$ cat config.mk
export PLATFORM = asap7
export DESIGN_NAME = fifo_rr_arbiter
export DESIGN_NICKNAME = d
export VERILOG_FILES = /design/src/rtl/fifo_rr_arbiter.sv
export SDC_FILE = /design/constraint.sdc
export NUM_CORES = 1
export LEC_CHECK = 0
export BUFFER_PORTS_ARGS = -buffer_cell BUFx2_ASAP7_75t_R
export CAP_MARGIN = 25
export CORE_UTILIZATION = 40
export CORNER = TC
export CTS_CLUSTER_DIAMETER = 15
export DETAILED_ROUTE_END_ITERATION = 12
export GPL_ROUTABILITY_DRIVEN = 0
export PLACE_DENSITY = 0.7
export SYNTH_ARGS = -nofsm -noshare
export SYNTH_HDL_FRONTEND = slang
export SYNTH_SLANG_ARGS = --single-unit
export TNS_END_PERCENT = 20
$ cat constraint.sdc
# times in ps, capacitances in fF
create_clock -name clk -period 500 [get_ports clk]
set_input_delay 100 -clock clk [delete_from_list [all_inputs] [get_ports clk]]
set_output_delay 100 -clock clk [all_outputs]
set_load 10 [all_outputs]
$ cat src/rtl/fifo_rr_arbiter.sv
// Round-robin arbiter that lets NUM_REQ requesters share one sync_fifo write port.
// A winner owns the port for up to MAX_BURST beats, or until it drops valid.
module fifo_rr_arbiter #(
  parameter int NUM_REQ    = 4,
  parameter int DATA_WIDTH = 8,
  parameter int MAX_BURST  = 4
) (
  input  logic                                    clk,
  input  logic                                    rst_n,
  input  logic [NUM_REQ-1:0]                      req_valid,
  input  logic [NUM_REQ*DATA_WIDTH-1:0]           req_data,
  output logic [NUM_REQ-1:0]                      req_ready,
  input  logic                                    fifo_full,
  output logic                                    fifo_wr_en,
  output logic [$clog2(NUM_REQ)+DATA_WIDTH-1:0]   fifo_din,
  output logic [NUM_REQ-1:0]                      grant,
  output logic                                    busy
);

  localparam int ID_WIDTH   = $clog2(NUM_REQ);
  localparam int BCNT_WIDTH = $clog2(MAX_BURST + 1);

  localparam logic [ID_WIDTH-1:0]   LAST_ID_INIT = ID_WIDTH'(NUM_REQ - 1);
  localparam logic [BCNT_WIDTH-1:0] FINAL_BEAT   = BCNT_WIDTH'(MAX_BURST - 1);

  typedef enum logic {
    IDLE = 1'b0,
    OWN  = 1'b1
  } state_t;

  state_t                    state;
  logic [ID_WIDTH-1:0]       gid;
  logic [ID_WIDTH-1:0]       last_id;
  logic [ID_WIDTH-1:0]       win_id;
  logic [BCNT_WIDTH-1:0]     bcnt;
  logic [NUM_REQ-1:0]        grant_q;
  logic                      owner_valid;
  logic [DATA_WIDTH-1:0]     owner_data;
  logic                      xfer;
  logic                      last_beat;
  logic                      release_own;

  // Search starts just after the previous owner, so it becomes lowest priority.
  function automatic logic [ID_WIDTH-1:0] rr_pick(
    input logic [NUM_REQ-1:0]  valid,
    input logic [ID_WIDTH-1:0] last
  );
    logic [ID_WIDTH-1:0] pick;
    logic [ID_WIDTH-1:0] cand;
    logic                found;
    pick  = '0;
    found = 1'b0;
    for (int k = 1; k <= NUM_REQ; k++) begin
      cand = ID_WIDTH'((int'(last) + k) % NUM_REQ);
      if (!found && valid[cand]) begin
        pick  = cand;
        found = 1'b1;
      end
    end
    return pick;
  endfunction

  function automatic logic [NUM_REQ-1:0] to_onehot(input logic [ID_WIDTH-1:0] id);
    logic [NUM_REQ-1:0] vec;
    vec     = '0;
    vec[id] = 1'b1;
    return vec;
  endfunction

  always_comb begin
    win_id      = rr_pick(req_valid, last_id);
    owner_valid = req_valid[gid];
    owner_data  = req_data[gid*DATA_WIDTH +: DATA_WIDTH];
    xfer        = (state == OWN) && owner_valid && !fifo_full;
    last_beat   = xfer && (bcnt == FINAL_BEAT);
    release_own = (state == OWN) && (!owner_valid || last_beat);
  end

  // Write-port side is combinational off the registered owner.
  always_comb begin
    req_ready  = ((state == OWN) && !fifo_full) ? grant_q : '0;
    fifo_wr_en = xfer;
    fifo_din   = xfer ? {gid, owner_data} : '0;
    grant      = grant_q;
    busy       = (state == OWN);
  end

  always_ff @(posedge clk or negedge rst_n) begin
    if (!rst_n) begin
      state   <= IDLE;
      grant_q <= '0;
      gid     <= '0;
      bcnt    <= '0;
      last_id <= LAST_ID_INIT;
    end else begin
      case (state)
        IDLE: begin
          if (|req_valid) begin
            state   <= OWN;
            gid     <= win_id;
            grant_q <= to_onehot(win_id);
            bcnt    <= '0;
          end
        end
        OWN: begin
          if (xfer) begin
            bcnt <= bcnt + BCNT_WIDTH'(1);
          end
          if (release_own) begin
            state   <= IDLE;
            grant_q <= '0;
            last_id <= gid;
          end
        end
        default: begin
          state   <= IDLE;
          grant_q <= '0;
        end
      endcase
    end
  end

endmodule

==> results of run 1 <==
## worst min-delay path by stage
stage / slack, ps / end / depth (start not counted)
after floorplan: 72 / last_id[0] / 2
after global placement: 75 / last_id[0] / 2
after detailed placement: 76 / last_id[0] / 2
after CTS: 58 / grant[0] / 1
after global routing: 57 / grant[0] / 1
final: 57 / gid[0] / 1
## kinds of logic (layout without fill, tap and decap cells)
family          Yosys count  count (layout)  synth area share, %
compound gates           47              47                 30.2
buf+inv                  29              82                 11.0
flops                    12              12                 27.8
other cells               1              12                0.267
simple gates             57              57                 30.8
## sequential cells by signal (all words and copies together), names as in the netlist
signal   count
busy         1
last_id      2
grant        4
bcnt         3
gid          2
## cell type report
| class | instances | area (um^2) |
|---|---|---|
| clock buffer | 3 | 0.219 |
| fill | 232 | 17.7 |
| inverter | 19 | 0.860 |
| multi-input combinational | 104 | 9.99 |
| sequential | 12 | 4.55 |
| tap | 46 | 1.34 |
| tie | 12 | 0.525 |
| timing repair buffer | 60 | 4.40 |
## metrics by stage
| step | area, um^2 | worst slack [ps] | instances |
|---|---|---|---|
| finish | 21.9 | 58.5 | 256 |
| global route | 21.9 | 45.3 | 256 |
| CTS | 21.9 | 56.7 | 256 |
| detailed placement | 21.7 | 92.2 | 253 |
| global placement | 21.7 | 95.1 | 253 |
| floorplan | 16.9 | 125 | 157 |
## metal layers
metal / share of wire (%) / vias to the layer above
M1: - / 612
M2: 34 / 765
M3: 48 / 89
M4: 15 / 16
M5: 3.7 / 0
M6: 0 / 0
M7: 0 / -
## power by group
part	total [mW]	switching [mW]	internal, mW
clock	0.0150	0.00878	0.00620
combinational	0.199	0.115	0.0834
sequential	0.0611	0.0190	0.0420
total	0.275	0.143	0.132
## layout by cell type (no fill, tap or decap), drive strengths merged, types with 2 or more instances in the layout
master,count
BUF,63
AO21,22
AND2,21
INV,19
DFFASRHQN,12
TIEHI,12
OA211,10
OR2,9
NOR2,9
NAND2,8
AO32,6
OA21,4
AND3,4
OR3,3
OR4,2
AO22,2
==> impl_metrics.py, run 1 <==
metrics = {
    "synthesis": {
        "synth_ff_type": "DFFASRHQNx1",
        "synth_cell_types": 24,
        "ys_seq_area_share_pct": 27.8,
        "ys_ff_latch": 12,
        "synth_top_cell_area_share_pct": 27.8,
        "yosysMostFrequentCell": "AO21x1",
        "postSynthCellCount": 146,
        "synthArstFlopShare_pct": 100,
        "synth_commonest_cells": "AO21x1, AND2x2, INVx1",
        "synth_top_area_cell": "DFFASRHQNx1",
        "syn_area_um2": 16.4,
        "ys_top_cells_by_area": "DFFASRHQNx1, AO21x1, AND2x2, OA211x2, NOR2x1",
        "postSynthAreaPerCell_um2": 0.112,
        "yosys_warnings": 1,
    },
    "final_layout": {
        "drive_gt1_share_pct": 52.9,
        "num_antenna_cells": 0,
        "syn2layout_area_growth_pct": 33.5,
        "nets": 251,
        "fin_util_pct": 55.3,
    },
    "clock_network": {
        "cts_hold_buffers": 0,
        "htree_levels": 1,
        "clkTransAtPathRegs_ps": 22,
        "clk_latency_ps": 41,
        "cts_setup_buffers": 0,
        "clockBufferDepth": 2,
        "cts_tree": "done",
        "ctsRootBufferMaster": "BUFx2",
        "cts.sinks": 12,
        "numCtsBuffers": 3,
        "post_cts_resize_count": 0,
    },
    "worst_setup_path": {
        "r2r_cells": 6,
        "crit_cells": 5,
        "critPathLaunch": "gid[0]",
        "crit_path_max_incr_delay_ps": 92,
        "startpoint_type": "flop",
        "worst_setup_path_end_kind": "output port",
        "arrival_ps": 342,
        "cp_max_fo": 18,
        "r2r_end": "bcnt[2]",
        "crit_family": "buffers and inverters",
        "timing.critical_path.to": "fifo_din[0]",
        "critPathSlowestCell": "DFFASRHQNx1",
        "r2r_start": "gid[1]",
        "crit_buf_inv": 2,
        "crit_chain": "INVx1 > AO21x1 > OR2x2 > OA211x2 > BUFx2",
        "critical_path_required_ps": 400,
        "worstSetupPathType": "reg -> out",
        "ff2ff_setup_slack_ps": 208,
    },
    "floorplanning": {
        "rows": 23,
        "core_um2": 39.6,
        "die_area_um2": 70.6,
        "die_y_um": 8.40,
        "start_util_pct": 41.4,
        "io_pins": 59,
        "fp.dieW_um": 8.40,
    },
    "sta": {
        "worst_hold_slack_ps": 57.5,
        "fmaxAchievable_mhz": 2260,
        "final_hold_viol_count": 0,
        "rsz0062_at_grt": "no",
        "setup_viol": 0,
        "fin_crit_ps": 442,
        "relSlewSlack_pct": 63.3,
        "period_share_pct": 88.3,
        "finalClockSkew_ps": 3.32,
        "finalSetupTns_ps": 0,
        "maxSlewViolCount": 0,
        "worst_slew_pin_slew_ps": 117,
    },
    "drt": {
        "wl_m4_um": 59,
        "dr_wl_m3_um": 191,
        "dr.pass1.iters": 2,
        "wl_um": 402,
        "drtIter0Drc": 29,
        "drc": 0,
        "ant_nets": 0,
        "vias": 1482,
        "wirelength_m2_um": 135,
        "wl_per_cell_um": 1.57,
        "avgViaCountPerCell": 5.79,
    },
    "global_routing": {
        "busiest_layer": "M3",
        "grt_use_total_pct": 7.16,
        "m3_usage_pct": 15.4,
        "grt_pass1_wl_um": 637,
        "m4_usage_pct": 5.04,
        "grt_pass1_vias": 1489,
        "grt_max_degree": 19,
        "overflow": 0,
        "use_m2_pct": 12.0,
    },
    "placement": {
        "port-buffer-count": 58,
        "dpl.hpwl_um": 348,
    },
    "min_path": {
        "worstHoldPathType": "in -> async",
    },
    "job": {
        "max-cap-violations": 0,
    },
    "status": {
        "status": "complete, no violations",
    },
    "power_and_ir_drop": {
        "ir_worst_vdd_v": 0.00261,
        "powerDensity_mw_per_mm2": 12600,
        "power_leakage_nw": 16.7,
        "p_total_mw": 0.275,
    },
}
Power figures use the tool's default switching activity.
==> inputs of run 2 (changes only) <==
- ABC_AREA: not set -> 1
- PLACE_DENSITY: 0.7 -> 0.68
==> run 2 against run 1 <==
Cell count up 10%; final area up 17%; routed wire length up 2.0%; clock power about the same; worst hold slack worse by 1.8 ps; highest routed layer unchanged; synthesized cell count up 14%; sequential cell count unchanged; critical path depth up 4; sequential share of layout area down 3.0 points; critical endpoint is now fifo_din[1]; sequential power up 8.3%; critical path type unchanged; count of clock-buffer cells in the layout unchanged; clock skew down 0.73 ps.
==> impl_metrics.py, run 2 <==
metrics = {
    "final_layout": {
        "final_common_cell": "BUFx2",
        "finalInstanceArea_um2": 25.6,
        "final_cell_mix": "BUFx2, OA21x2, INVx1",
        "drive_gt1_share_pct": 48.3,
        "layout.cells.non_filler": 282,
        "largest_reg_flops": 4,
        "num_antenna_cells": 0,
        "nets": 273,
        "syn2layout_area_growth_pct": 29.4,
    },
    "clock_network": {
        "htree_levels": 1,
        "numCtsBuffers": 3,
        "clkTransAtPathRegs_ps": 22,
        "post_cts_resize_count": 0,
        "cts_hold_buffers": 0,
        "cts_setup_buffers": 0,
        "cts.sinks": 12,
        "cts_tree": "done",
        "ctsRootBufferMaster": "BUFx2",
        "clockBufferDepth": 2,
        "clk_latency_ps": 40,
    },
    "worst_setup_path": {
        "startpoint_type": "flop",
        "arrival_ps": 359,
        "ff2ff_setup_slack_ps": 153,
        "worstSetupPathType": "reg -> out",
        "worst_setup_path_end_kind": "output port",
        "critical_path_required_ps": 400,
        "cp_max_fo": 18,
    },
    "synthesis": {
        "postSynthCellCount": 166,
        "synth_top_cell_area_share_pct": 23.0,
        "synth_cell_types": 31,
        "yosysMostFrequentCell": "OA21x2",
        "ys_top_cells_by_area": "DFFASRHQNx1, OA21x2, OAI21x1, AOI21x1, NAND2x2",
        "synth_commonest_cells": "OA21x2, INVx1, OAI21x1",
        "synthArstFlopShare_pct": 100,
        "postSynthAreaPerCell_um2": 0.119,
        "ys_ff_latch": 12,
        "ys_seq_area_share_pct": 23.0,
        "yosys_warnings": 1,
        "synth_top_area_cell": "DFFASRHQNx1",
        "synth_ff_type": "DFFASRHQNx1",
        "syn_area_um2": 19.8,
    },
    "sta": {
        "relSlewSlack_pct": 60.7,
        "fin_ws_ps": 40.6,
        "finalSetupTns_ps": 0,
        "maxSlewViolCount": 0,
        "setup_viol": 0,
        "worst_slew_pin_slew_ps": 126,
        "finalClockSkew_ps": 2.59,
        "rsz0062_at_grt": "no",
        "fin_crit_ps": 459,
        "final_hold_viol_count": 0,
        "period_share_pct": 91.9,
        "fmaxAchievable_mhz": 2180,
        "worst_hold_slack_ps": 55.6,
    },
    "min_path": {
        "worstHoldPathType": "reg -> reg",
    },
    "global_routing": {
        "m4_usage_pct": 2.45,
        "overflow": 0,
        "grt_use_total_pct": 6.55,
        "busiest_layer": "M2",
        "use_m2_pct": 13.9,
        "grt_pass1_wl_um": 689,
        "grt_pass1_vias": 1681,
        "grt_max_degree": 20,
        "m3_usage_pct": 12.9,
    },
    "power_and_ir_drop": {
        "p_sw_mw": 0.219,
        "cell_internal_pwr_mw": 0.156,
        "seq_power_share_pct": 17.6,
        "ir_worst_vdd_v": 0.00254,
        "powerDensity_mw_per_mm2": 14600,
        "swShare_pct": 58.3,
        "power_leakage_nw": 18.5,
        "clkPwrFrac_pct": 4.0,
        "combPwrFrac_pct": 78.3,
    },
    "floorplanning": {
        "core_um2": 47.0,
        "die_y_um": 9.04,
        "io_pins": 59,
        "rows": 25,
        "die_area_um2": 81.7,
        "fp.dieW_um": 9.04,
        "start_util_pct": 42.1,
    },
    "drt": {
        "ant_nets": 0,
        "wl_per_cell_um": 1.45,
        "avgViaCountPerCell": 5.75,
        "vias": 1622,
        "drc": 0,
        "wl_um": 410,
        "dr.pass1.iters": 2,
        "drtIter0Drc": 8,
    },
    "placement": {
        "dp_slack_ps": 77.2,
        "dp_cells": 279,
        "port-buffer-count": 58,
        "postPlaceCellArea_um2": 25.4,
        "dpl.hpwl_um": 354,
    },
    "status": {
        "status": "complete, no violations",
    },
    "job": {
        "max-cap-violations": 0,
    },
}
[run 2: worst max-delay path, stage by stage, from the launching register on]
cell,delay (ps)
DFFASRHQNx1,77
INVx3,37
NAND2x1,20
AO21x2,28
NAND2x2,13
NAND3x2,34
INVx4,20
NAND2x2,26
OAI22x1,19
BUFx2,39
[run 2: final timing paths]
kind,start,cells after the start,to
setup reg to reg,last_id[0],10,grant[3]
hold reg to reg,bcnt[2],1,bcnt[2]
max in group asynchronous,rst_n,1,last_id[0]
min in group asynchronous,rst_n,1,grant[3]
hold / removal,bcnt[2],1,bcnt[2]
setup / recovery,gid[0],9,fifo_din[1]
[run 2: per-layer routing]
metal | wire length [um] | vias up
M5 | 31 | 0
M6 | 0 | 0
M4 | 33 | 47
M7 | 0 | -
M1 | - | 664
M2 | 150 | 821
M3 | 194 | 90
[run 2: kinds of logic (layout without fill, tap and decap cells)]
kind of cell    after synthesis  after routing  synth area share [%]
compound gates               65             65                  36.9
xor+xnor                      2              2                  1.77
buf+inv                      31             86                  9.05
flops                        12             12                  23.0
other cells                   1             12                 0.221
simple gates                 55             55                  29.1
[run 2: area by class of cell]
cell class                      instances  area, um^2
Clock buffer                            3       0.219
Tap cell                               50        1.46
Sequential cell                        12        4.55
Inverter                               24        1.15
Tie cell                               12       0.525
Multi-Input combinational cell        122        13.4
Timing Repair Buffer                   59        4.32
Fill cell                             283        21.4
[run 2: metrics by stage]
step	power (mW)	utilization [%]
global route	0.393	54.5
floorplan	0.333	-
finish	0.375	54.5
global placement	0.363	54.1
detailed placement	0.363	54.1
CTS	0.378	54.5
[run 2: power by group through the flow]
stage	Sequential [mW]	Combinational, mW	Clock [mW]
after floorplan	0.0526	0.281	0
after global placement	0.0674	0.296	0
after detailed placement	0.0673	0.296	0
after CTS	0.0666	0.296	0.0153
after global routing	0.0678	0.309	0.0163
final	0.0662	0.294	0.0152
==> inputs of run 3 (changes only) <==
--- a/config.mk
+++ b/config.mk
@@ -9,10 +9,12 @@
 export BUFFER_PORTS_ARGS = -buffer_cell BUFx2_ASAP7_75t_R
 export CAP_MARGIN = 25
-export CORE_UTILIZATION = 40
+export CELL_PAD_IN_SITES_DETAIL_PLACEMENT = 2
+export CELL_PAD_IN_SITES_GLOBAL_PLACEMENT = 2
+export CORE_UTILIZATION = 32
 export CORNER = TC
 export CTS_CLUSTER_DIAMETER = 15
 export DETAILED_ROUTE_END_ITERATION = 12
 export GPL_ROUTABILITY_DRIVEN = 0
-export PLACE_DENSITY = 0.68
+export PLACE_DENSITY_LB_ADDON = 0.1
 export SYNTH_ARGS = -nofsm -noshare
 export SYNTH_HDL_FRONTEND = slang
==> constraint.sdc (replaced) <==
# times in ps, capacitances in fF
create_clock -name clk -period 500 [get_ports clk]
set_input_delay 0 -clock clk [delete_from_list [all_inputs] [get_ports clk]]
set_output_delay 0 -clock clk [all_outputs]
set_load 10 [all_outputs]
==> run 3 against run 2 <==
Clock power about the same; non-clock buffer count rose by 3; power up 1.4%; critical path depth stayed put; largest power group unchanged; sequential power grew 6.8%.
==> impl_metrics.py, run 3 (synthesis results as in run 2) <==
metrics = {
    "sta": {
        "fmaxAchievable_mhz": 2420,
        "worst_slew_pin_slew_ps": 127,
        "setup_viol": 0,
        "relSlewSlack_pct": 60.2,
        "final_hold_viol_count": 0,
        "worst_hold_slack_ps": 4.28,
        "fin_ws_ps": 87.4,
        "finalSetupTns_ps": 0,
        "period_share_pct": 82.5,
        "rsz0062_at_grt": "no",
        "fin_crit_ps": 413,
        "maxSlewViolCount": 0,
        "finalClockSkew_ps": 3.37,
    },
    "drt": {
        "wl_um": 524,
        "vias": 1662,
        "ant_nets": 0,
        "drc": 0,
        "drtIter0Drc": 10,
        "wl_per_cell_um": 1.80,
        "avgViaCountPerCell": 5.71,
        "dr.pass1.iters": 2,
    },
    "global_routing": {
        "m4_usage_pct": 3.22,
        "use_m2_pct": 12.6,
        "overflow": 0,
        "busiest_layer": "M3",
        "grt_use_total_pct": 6.79,
        "grt_pass1_vias": 1816,
        "grt_max_degree": 19,
        "grt_pass1_wl_um": 856,
        "m3_usage_pct": 14.3,
    },
    "floorplanning": {
        "rows": 28,
        "die_y_um": 9.87,
        "die_area_um2": 97.4,
        "start_util_pct": 33.5,
        "core_um2": 59.2,
        "io_pins": 59,
        "fp.dieW_um": 9.87,
    },
    "status": {
        "status": "complete, no violations",
    },
    "final_layout": {
        "finalInstanceArea_um2": 26.0,
        "largest_reg_flops": 4,
        "final_cell_mix": "BUFx2, OA21x2, INVx1",
        "nets": 276,
        "final_common_cell": "BUFx2",
        "drive_gt1_share_pct": 48.9,
        "syn2layout_area_growth_pct": 31.4,
        "num_antenna_cells": 0,
    },
    "worst_setup_path": {
        "ff2ff_setup_slack_ps": 146,
        "arrival_ps": 413,
        "critical_path_required_ps": 500,
        "r2r_cells": 10,
        "cp_max_fo": 18,
        "r2r_end": "grant[3]",
        "startpoint_type": "flop",
        "worst_setup_path_end_kind": "output port",
        "worstSetupPathType": "reg -> out",
        "r2r_start": "last_id[0]",
    },
    "clock_network": {
        "ctsRootBufferMaster": "BUFx2",
        "cts.sinks": 12,
        "clkTransAtPathRegs_ps": 23,
        "cts_setup_buffers": 0,
        "numCtsBuffers": 3,
        "cts_tree": "done",
        "clk_latency_ps": 41,
        "clockBufferDepth": 2,
        "htree_levels": 1,
    },
    "power_and_ir_drop": {
        "powerDensity_mw_per_mm2": 14600,
        "power_leakage_nw": 18.7,
        "ir_worst_vdd_v": 0.00189,
    },
    "placement": {
        "dp_slack_ps": 133,
        "port-buffer-count": 58,
        "postPlaceCellArea_um2": 25.6,
        "dpl.hpwl_um": 458,
    },
    "job": {
        "max-cap-violations": 0,
    },
    "min_path": {
        "worstHoldPathType": "in -> async",
    },
}
[run 3: worst max path at each step]
stage / startpoint / endpoint / slack [ps]
6_report: gid[0] / fifo_din[1] / 87
5_1_grt: gid[0] / fifo_din[1] / 66
4_1_cts: gid[0] / fifo_din[0] / 83
3_5_place_dp: gid[0] / fifo_din[0] / 133
3_3_place_gp: gid[0] / fifo_din[5] / 144
2_1_floorplan: gid[0] / fifo_din[0] / 215
[run 3: critical path, stage by stage (launching register included)]
cell	delay, ps
DFFASRHQNx1	107
INVx3	55
NAND2x1	22
AO21x2	29
NAND2x2	13
NAND3x2	35
INVx4	20
NAND2x2	26
OAI22x1	19
BUFx2	40
[run 3: layout make-up]
class | instances | area (um^2)
multi-input cells | 122 | 13.4
inverters | 24 | 1.15
well taps | 56 | 1.63
repair buffers | 62 | 4.53
clock buffers | 3 | 0.219
fillers | 442 | 33.2
tie cells | 12 | 0.525
flip-flops and latches | 12 | 4.55
[run 3: where the power goes]
part           switching (mW)  leakage, nW  internal [mW]
combinational           0.188         16.6          0.106
sequential             0.0264         1.97         0.0443
clock                 0.00922        0.205        0.00621
total                   0.224         18.7          0.157
[run 3: timing repair]
item,4_1_cts,5_1_grt
hold endpoints to repair,12,0
hold buffers,3,0
resized for setup,0,0
[run 3: routing by layer]
metal | wire, um | part of all wire, % | up-vias
M3 | 267 | 51 | 83
M7 | 0 | 0 | -
M4 | 42 | 8.0 | 28
M1 | - | - | 671
M2 | 183 | 35 | 880
M5 | 29 | 5.5 | 0
M6 | 0 | 0 | 0
[run 3: per-stage QoR]
| step | total power, mW | std cells | util [%] |
|---|---|---|---|
| 6_report | 0.381 | 291 | 44.0 |
| 5_1_grt | 0.398 | 291 | 44.0 |
| 4_1_cts | 0.385 | 291 | 44.0 |
| 3_5_place_dp | 0.369 | 285 | 43.3 |
| 3_3_place_gp | 0.364 | 285 | 43.3 |
| 2_1_floorplan | 0.333 | 177 | - |
